===== config.mk =====
export PLATFORM = asap7
export DESIGN_NAME = hedios_client_initiator
export DESIGN_NICKNAME = d
export VERILOG_FILES = /design/src/rtl/hedios_client_initiator.sv
export SDC_FILE = /design/constraint.sdc
export NUM_CORES = 1
export LEC_CHECK = 0
export ABC_AREA = 1
export BUFFER_PORTS_ARGS = -buffer_cell BUFx2_ASAP7_75t_R
export CAP_MARGIN = 10
export CORE_MARGIN = 1
export CORE_UTILIZATION = 60
export CORNER = TC
export DETAILED_ROUTE_END_ITERATION = 8
export PLACE_DENSITY = 0.87
export SYNTH_ARGS = -nofsm -noshare
export SYNTH_HDL_FRONTEND = slang
export SYNTH_SLANG_ARGS = --single-unit

===== constraint.sdc =====
# times in ps, capacitances in fF
create_clock -name clk -period 1550 [get_ports clk]
set_clock_uncertainty 5 [all_clocks]
set_input_delay 310 -clock clk [delete_from_list [all_inputs] [get_ports clk]]
set_output_delay 310 -clock clk [all_outputs]
set_load 2 [all_outputs]

===== src/rtl/hedios_client_initiator.sv =====
// hedios_client_initiator
//   Initiator end of a Hedios packet link. Accepts one local command, pushes it
//   into the tx FIFO and collects the endpoint's replies from the rx FIFO. The
//   transaction ends with a done pulse carrying OK, timeout or remote-error status.
//   Packets that are not replies to the outstanding command are forwarded as
//   events. Slot updates and reported counts are mirrored in registers.
// Ports
//   clk, rst                         clock, asynchronous active-high reset
//   req_valid/req_ready/req_command/req_data
//                                    local command request
//   tx_full/tx_command/tx_data/tx_push_packet
//                                    tx FIFO write side
//   rx_empty/rx_command/rx_data/rx_pop_packet
//                                    rx FIFO read side; data is valid after the pop
//   rsp_*                            one pulse per solicited reply
//   evt_*                            one pulse per unsolicited packet
//   slot_wr_*                        mirror write for slot-update replies
//   remote_*                         last reported slot/action counts
//   done/done_status                 completion pulse; 0 OK, 1 timeout, 2 remote error
//   busy                             high whenever a transaction or pop is in progress
module hedios_client_initiator #(
    parameter int SLOT_COUNT     = 8,
    parameter int TIMEOUT_CYCLES = 100000
) (
    input  logic        clk,
    input  logic        rst,
    input  logic        req_valid,
    output logic        req_ready,
    input  logic [7:0]  req_command,
    input  logic [31:0] req_data,
    input  logic        tx_full,
    output logic [7:0]  tx_command,
    output logic [31:0] tx_data,
    output logic        tx_push_packet,
    input  logic        rx_empty,
    input  logic [7:0]  rx_command,
    input  logic [31:0] rx_data,
    output logic        rx_pop_packet,
    output logic        rsp_valid,
    output logic [7:0]  rsp_command,
    output logic [31:0] rsp_data,
    output logic        evt_valid,
    output logic [7:0]  evt_command,
    output logic [31:0] evt_data,
    output logic        slot_wr_en,
    output logic [6:0]  slot_wr_idx,
    output logic [31:0] slot_wr_data,
    output logic [7:0]  remote_slot_count,
    output logic [7:0]  remote_var_actions,
    output logic [7:0]  remote_varless_actions,
    output logic        done,
    output logic [1:0]  done_status,
    output logic        busy
);

    localparam logic [7:0]  SLOTS_N  = 8'(SLOT_COUNT);
    localparam logic [31:0] TMO_LAST = 32'(TIMEOUT_CYCLES - 1);
    localparam logic [1:0]  STS_OK   = 2'd0;
    localparam logic [1:0]  STS_TMO  = 2'd1;
    localparam logic [1:0]  STS_ERR  = 2'd2;

    // FIN exists only so that a zero-reply command reports done one cycle after its push.
    typedef enum logic [2:0] {
        ST_IDLE   = 3'd0,
        ST_SEND   = 3'd1,
        ST_WAIT   = 3'd2,
        ST_POP    = 3'd3,
        ST_DECODE = 3'd4,
        ST_FIN    = 3'd5
    } state_t;

    // Number of replies the endpoint sends for a given command.
    function automatic logic [7:0] reply_count(input logic [7:0] cmd);
        logic [7:0] n;
        if (cmd[7]) begin
            n = 8'd0;
        end else begin
            case (cmd)
                8'h55:   n = 8'd0;
                8'h03:   n = SLOTS_N;
                default: n = 8'd1;
            endcase
        end
        return n;
    endfunction

    state_t      state_q, state_d;
    logic [7:0]  cmd_q, cmd_d;
    logic [31:0] data_q, data_d;
    logic [7:0]  remain_q, remain_d;
    logic [31:0] timer_q, timer_d;
    logic        from_idle_q, from_idle_d;
    logic        push_q, push_d;
    logic        pop_q, pop_d;
    logic        rsp_valid_q, rsp_valid_d;
    logic [7:0]  rsp_cmd_q, rsp_cmd_d;
    logic [31:0] rsp_data_q, rsp_data_d;
    logic        evt_valid_q, evt_valid_d;
    logic [7:0]  evt_cmd_q, evt_cmd_d;
    logic [31:0] evt_data_q, evt_data_d;
    logic        wr_en_q, wr_en_d;
    logic [6:0]  wr_idx_q, wr_idx_d;
    logic [31:0] wr_data_q, wr_data_d;
    logic [7:0]  slot_cnt_q, slot_cnt_d;
    logic [7:0]  var_q, var_d;
    logic [7:0]  varless_q, varless_d;
    logic        done_q, done_d;
    logic [1:0]  status_q, status_d;
    logic        unsolicited_s;
    logic        remote_err_s;

    assign unsolicited_s = from_idle_q || (rx_command == 8'h01) || (rx_command == 8'h04);
    assign remote_err_s  = (rx_command[7:2] == 6'b000010);

    // Next-state and next-output logic.
    always_comb begin
        state_d     = state_q;
        cmd_d       = cmd_q;
        data_d      = data_q;
        remain_d    = remain_q;
        timer_d     = timer_q;
        from_idle_d = from_idle_q;
        push_d      = 1'b0;
        pop_d       = 1'b0;
        rsp_valid_d = 1'b0;
        rsp_cmd_d   = rsp_cmd_q;
        rsp_data_d  = rsp_data_q;
        evt_valid_d = 1'b0;
        evt_cmd_d   = evt_cmd_q;
        evt_data_d  = evt_data_q;
        wr_en_d     = 1'b0;
        wr_idx_d    = wr_idx_q;
        wr_data_d   = wr_data_q;
        slot_cnt_d  = slot_cnt_q;
        var_d       = var_q;
        varless_d   = varless_q;
        done_d      = 1'b0;
        status_d    = status_q;
        case (state_q)
            ST_IDLE: begin
                // Draining the rx FIFO wins so a command never goes out over stale packets.
                if (!rx_empty) begin
                    pop_d       = 1'b1;
                    from_idle_d = 1'b1;
                    state_d     = ST_POP;
                end else if (req_valid) begin
                    cmd_d       = req_command;
                    data_d      = req_data;
                    remain_d    = reply_count(req_command);
                    from_idle_d = 1'b0;
                    state_d     = ST_SEND;
                end else begin
                    state_d     = ST_IDLE;
                end
            end
            ST_SEND: begin
                // The push strobe is registered; as the only writer we cannot refill the FIFO meanwhile.
                if (!tx_full) begin
                    push_d  = 1'b1;
                    timer_d = 32'd0;
                    if (remain_q == 8'd0) begin
                        state_d = ST_FIN;
                    end else begin
                        state_d = ST_WAIT;
                    end
                end else begin
                    state_d = ST_SEND;
                end
            end
            ST_FIN: begin
                done_d   = 1'b1;
                status_d = STS_OK;
                state_d  = ST_IDLE;
            end
            ST_WAIT: begin
                if (!rx_empty) begin
                    pop_d   = 1'b1;
                    state_d = ST_POP;
                end else if (timer_q == TMO_LAST) begin
                    done_d   = 1'b1;
                    status_d = STS_TMO;
                    state_d  = ST_IDLE;
                end else begin
                    timer_d = timer_q + 32'd1;
                end
            end
            ST_POP: begin
                state_d = ST_DECODE;
            end
            ST_DECODE: begin
                if (unsolicited_s) begin
                    evt_valid_d = 1'b1;
                    evt_cmd_d   = rx_command;
                    evt_data_d  = rx_data;
                    state_d     = from_idle_q ? ST_IDLE : ST_WAIT;
                end else begin
                    rsp_valid_d = 1'b1;
                    rsp_cmd_d   = rx_command;
                    rsp_data_d  = rx_data;
                    timer_d     = 32'd0;
                    remain_d    = remain_q - 8'd1;
                    if (rx_command[7]) begin
                        // Out-of-range slot indices are acknowledged but never written.
                        if ({1'b0, rx_command[6:0]} < SLOTS_N) begin
                            wr_en_d   = 1'b1;
                            wr_idx_d  = rx_command[6:0];
                            wr_data_d = rx_data;
                        end else begin
                            wr_en_d   = 1'b0;
                        end
                    end else if (rx_command == 8'h05) begin
                        slot_cnt_d = rx_data[7:0];
                    end else if (rx_command == 8'h06) begin
                        var_d     = rx_data[7:0];
                        varless_d = rx_data[15:8];
                    end else begin
                        slot_cnt_d = slot_cnt_q;
                    end
                    if (remote_err_s) begin
                        done_d   = 1'b1;
                        status_d = STS_ERR;
                        state_d  = ST_IDLE;
                    end else if (remain_q == 8'd1) begin
                        done_d   = 1'b1;
                        status_d = STS_OK;
                        state_d  = ST_IDLE;
                    end else begin
                        state_d  = ST_WAIT;
                    end
                end
            end
            default: begin
                state_d = ST_IDLE;
            end
        endcase
    end

    // State, latched command and output registers.
    always_ff @(posedge clk or posedge rst) begin
        if (rst) begin
            state_q     <= ST_IDLE;
            cmd_q       <= 8'd0;
            data_q      <= 32'd0;
            remain_q    <= 8'd0;
            timer_q     <= 32'd0;
            from_idle_q <= 1'b0;
            push_q      <= 1'b0;
            pop_q       <= 1'b0;
            rsp_valid_q <= 1'b0;
            rsp_cmd_q   <= 8'd0;
            rsp_data_q  <= 32'd0;
            evt_valid_q <= 1'b0;
            evt_cmd_q   <= 8'd0;
            evt_data_q  <= 32'd0;
            wr_en_q     <= 1'b0;
            wr_idx_q    <= 7'd0;
            wr_data_q   <= 32'd0;
            slot_cnt_q  <= 8'd0;
            var_q       <= 8'd0;
            varless_q   <= 8'd0;
            done_q      <= 1'b0;
            status_q    <= 2'd0;
        end else begin
            state_q     <= state_d;
            cmd_q       <= cmd_d;
            data_q      <= data_d;
            remain_q    <= remain_d;
            timer_q     <= timer_d;
            from_idle_q <= from_idle_d;
            push_q      <= push_d;
            pop_q       <= pop_d;
            rsp_valid_q <= rsp_valid_d;
            rsp_cmd_q   <= rsp_cmd_d;
            rsp_data_q  <= rsp_data_d;
            evt_valid_q <= evt_valid_d;
            evt_cmd_q   <= evt_cmd_d;
            evt_data_q  <= evt_data_d;
            wr_en_q     <= wr_en_d;
            wr_idx_q    <= wr_idx_d;
            wr_data_q   <= wr_data_d;
            slot_cnt_q  <= slot_cnt_d;
            var_q       <= var_d;
            varless_q   <= varless_d;
            done_q      <= done_d;
            status_q    <= status_d;
        end
    end

    assign req_ready              = (state_q == ST_IDLE) && rx_empty;
    assign busy                   = (state_q != ST_IDLE);
    assign tx_command             = cmd_q;
    assign tx_data                = data_q;
    assign tx_push_packet         = push_q;
    assign rx_pop_packet          = pop_q;
    assign rsp_valid              = rsp_valid_q;
    assign rsp_command            = rsp_cmd_q;
    assign rsp_data               = rsp_data_q;
    assign evt_valid              = evt_valid_q;
    assign evt_command            = evt_cmd_q;
    assign evt_data               = evt_data_q;
    assign slot_wr_en             = wr_en_q;
    assign slot_wr_idx            = wr_idx_q;
    assign slot_wr_data           = wr_data_q;
    assign remote_slot_count      = slot_cnt_q;
    assign remote_var_actions     = var_q;
    assign remote_varless_actions = varless_q;
    assign done                   = done_q;
    assign done_status            = status_q;

endmodule

* Yosys cells after proc, flatten, opt, wreduce, memory -nomap -nowiden *
Index checks and enable logic that the tools add are counted.

operators by class
  shifts and indexed selects = 0
  add/sub/neg operators = 2
  multiply operators = 0
  eq/ne operators = 24
  reduce and logical (&&, ||, !) cells = 20
  bitwise gates (word level) = 3
  order comparisons = 1
  muxes and demuxes = 48
  div/mod/pow operators = 0

operator list
  operator                 count
  $mux W32                 4
  $pmux W32 S3             1
  $add A32 B1 Y32 const B  1
  $eq A32 B17 Y1 const B   1
  $eq A8 B3 Y1 const B     3
  $mux W8                  3
  $mux W1                  20
  $mux W2                  10
  $eq A8 B1 Y1 const B     2
  $ne A2 B2 Y1 const B     8
  $pmux W8 S2              1
  $pmux W3 S5              1
  $reduce_and A5 Y1        3
  $mux W3                  4
  $reduce_and A4 Y1        3
  $reduce_bool A3 Y1       3
  $eq A8 B2 Y1 const B     1
  $eq A8 B7 Y1 const B     1
  $logic_not A8 Y1         1
  $pmux W4 S2              1
  $sub A8 B1 Y8 const B    1
  $lt A7 B4 Y1 const B     1
  $eq A3 B2 Y1 const B     2
  $eq A3 B3 Y1 const B     2
  other kinds (14)         20

storage, ports and cells
  memory bits (read-only) = 0
  memories = 0
  bits in latches = 0
  bits of input ports = 85
  word-level logic and storage cells = 120
  flip-flop bits (word level) = 235
  memory bits (writable) = 0

* Logic depth before layout (Yosys ltp) *
  depth in word-level cells = 6
  gate-level depth with buffers = 11

* Worst setup path before layout *
Ideal clock, no wire load.

  path type = input to output
  from = input port rx_empty
  to = output port req_ready
  buffers on the path = 0
  data arrival time = 329.8 ps
  stages = 1
  slack = 905.2 ps
  data required time = 1235.0 ps
  path through = AND2x2

between the ends
  word-level cells in the longest chain between the ends = 1

ends and longest elaborated chain
  element              line  text
  start, declared      35    input logic rx_empty,
  $logic_and A1 B1 Y1  289   assign req_ready = (state_q == ST_IDLE) && rx_empty;
  end, declared        28    output logic req_ready,

No other way between the ends.

* Worst setup path after layout *
Ends and elaborated chain as after synthesis.

==> qor.csv <==
metric,value,unit
outcome,"complete, no violations",
start_util,61.3,%
relSlewSlack,9.59,%
die_area,372,µm²
synth_ff_type,DFFASRHQNx1,
fin_area,217,µm²
grt_max_degree,103,
h-tree-depth,1,
cts_buffers,27,
vias,12688,
port_buffers,277,
switching_power,258,µW
fp-row-count,63,
drc,0,
pre_cts_ws,849,ps
die_w,19.3,µm
dp_hpwl,2810,µm
min_period_over_period,44.8,%
clk_pin_slew_worst_paths,15,ps
post-route-util,73.9,%
fin_ws,856,ps
switching_share,37.5,%
drive_gt1_share,20.9,%
critPathArrivalTime,379,ps
antennaDiodeCount,0,
leakagePower,145,nW
synth_comb_area_leader,simple AND/OR/NAND/NOR gates,
drt_first_pass_iters,4,
synthSimpleGateAreaFrac,25.5,%
globalplace.congestion,0.586,
synth-xor-area-share,1.79,%
drt_wl_total,3770,µm
layout.cells.non_filler,1967,
syn_avg_cell_area,0.134,µm²
critical_path_class,in -> out,
finalHoldViolations,0,
powerDensity,3180,nW/µm²
setup_violations,0,
viasPerCell,6.45,
clockRootBuffer,BUFx4,
synth.distinct_cells,33,
fmax,1.44,GHz
synth_area,180,µm²
maxCapViolations,0,
pwr-share-clk,22.2,%
fin_crit,694,ps
rsz0062_at_grt,no,
numClockSinks,235,
area_growth,20.6,%
drv_slew,0,
fin_setup_tns,0,ps
gr-total-overflow,0,
clk_path_buf_depth,3,
insertion_delay,101,ps
ir_worst_vdd,1.82,mV
async_flop_share,100,%
placedInstanceArea,209,µm²
synth-adder-area-share,0,%
p_seq_share,37.7,%
p_int,430,µW
synth_compound_area_share,13.3,%
initialDrtViolationCount,378,
yosysSeqAreaShare,49.6,%
ctsResizeCount,0,
synthCells,1339,
dp.cells,1917,
die_y,19.3,µm
grt_pass1_vias,11823,
cp.required,1235,ps
min_path_type,reg -> reg,
pin_count,278,
grt_pass1_wl,5920,µm
end_kind,output port,
cts_setup_buffers,0,
cts_tree,built,
worstPathMaxFanout,6,
worst_pin_slew,289,ps
ys_ff_latch,235,
cts_hold_buf,0,
design.core.area,293,µm²
wl_per_cell,1.92,µm
ant_nets,0,
yosysWarnings,1,
worstSetupStartpointType,input port,
grt_use_total,12.2,%
fin_nets,1905,
p_comb_share,40.2,%
[registers in the layout, summed over array words and instances (netlist names), 2 cells and up]
name / cells
evt_data: 32
remote_varless_actions: 8
rsp_command: 8
tx_data: 32
state_q: 3
remote_var_actions: 8
remote_slot_count: 8
slot_wr_idx: 7
slot_wr_data: 32
done_status: 2
evt_command: 8
remain_q: 8
timer_q: 32
rsp_data: 32
tx_command: 8
[per-stage QoR]
step | hold WS, ps | power, mW
floorplan | 49.8 | 0.459
global placement | 51.9 | 0.532
detailed placement | 52.7 | 0.537
CTS | 52.4 | 0.689
global route | 56.5 | 0.711
finish | 52.6 | 0.688
[worst max-delay path, stage by stage]
cell    delay [ps]
BUFx2           23
AND2x2          24
BUFx2           21
[layer usage]
metal	track usage, %	routed length, µm	up-vias	share of wire [%]
M2	27.4	1200	6799	32
M7	0	0	-	0
M3	25.5	1860	940	49
M4	3.67	528	184	14
M6	0	0	0	0
M5	3.24	181	0	4.8
M1	-	-	4765	-
[synthesized netlist by cell type, types with 8 or more instances]
master,number,area share [%]
INVx1,273,6.7
NOR2x1,251,12
DFFASRHQNx1,235,50
AO21x1,172,8.4
NAND2x1,151,7.4
BUFx2,55,2.2
OAI21x1,48,3.1
AOI21x1,19,1.2
NAND3x1,17,1.5
OR4x1,17,0.97
XOR2x2,15,1.3
AND3x1,14,0.68
AND2x2,13,0.63
OR3x1,9,0.44
NOR3x1,8,0.71
[layout by cell type (no fill, tap or decap), drive strengths merged]
cell type	netlist	final
AND4	3	3
XOR2	15	15
OR5	1	1
OR2	2	2
AOI22	2	2
AOI21	19	19
OR3	9	9
OA211	1	1
NOR3	8	8
NOR2	254	254
OA21	2	2
TIEHI	1	235
NAND2	155	155
OAI21	48	48
OAI22	2	2
DFFASRHQN	235	235
XNOR2	5	5
OR4	17	17
NAND3	17	17
AND2	14	14
INV	276	279
BUF	66	331
AND3	14	14
AO32	1	1
AO21	172	172
[kinds of logic (layout without fill, tap and decap cells)]
logic type	Yosys count	in the layout
flops	235	235
buf+inv	342	610
simple gates	494	494
compound gates	247	247
other cells	1	235
xor+xnor	20	20
[power by group through the flow]
stage          logic (mW)  clock network (mW)  registers (mW)
2_1_floorplan       0.201                   0           0.257
3_3_place_gp        0.271                   0           0.260
3_5_place_dp        0.275                   0           0.262
4_1_cts             0.277               0.153           0.259
5_1_grt             0.290               0.159           0.262
6_report            0.276               0.152           0.259
[path summary, 6_finish.rpt]
check | start | endpoint | slack (ps) | depth (start not counted)
max | rx_empty | req_ready | 856 | 3
min | done_status[0] | done_status[0] | 53 | 1
max reg2reg | state_q[2] | rsp_data[20] | 1034 | 7
min reg2reg | done_status[0] | done_status[0] | 53 | 1
max in group asynchronous | rst | evt_data[20] | 1082 | 3
min in group asynchronous | rst | tx_data[9] | 256 | 2
[cell type report]
class	instances	area [µm²]
Inverter	276	12.2
Fill cell	1505	76.5
Tie cell	235	10.3
Tap cell	126	3.67
Clock inverter	3	0.262
Sequential cell	235	89.1
Timing Repair Buffer	284	20.9
Clock buffer	47	7.28
Multi-Input combinational cell	761	72.9
No activity file was read; power rests on OpenSTA's default activity.
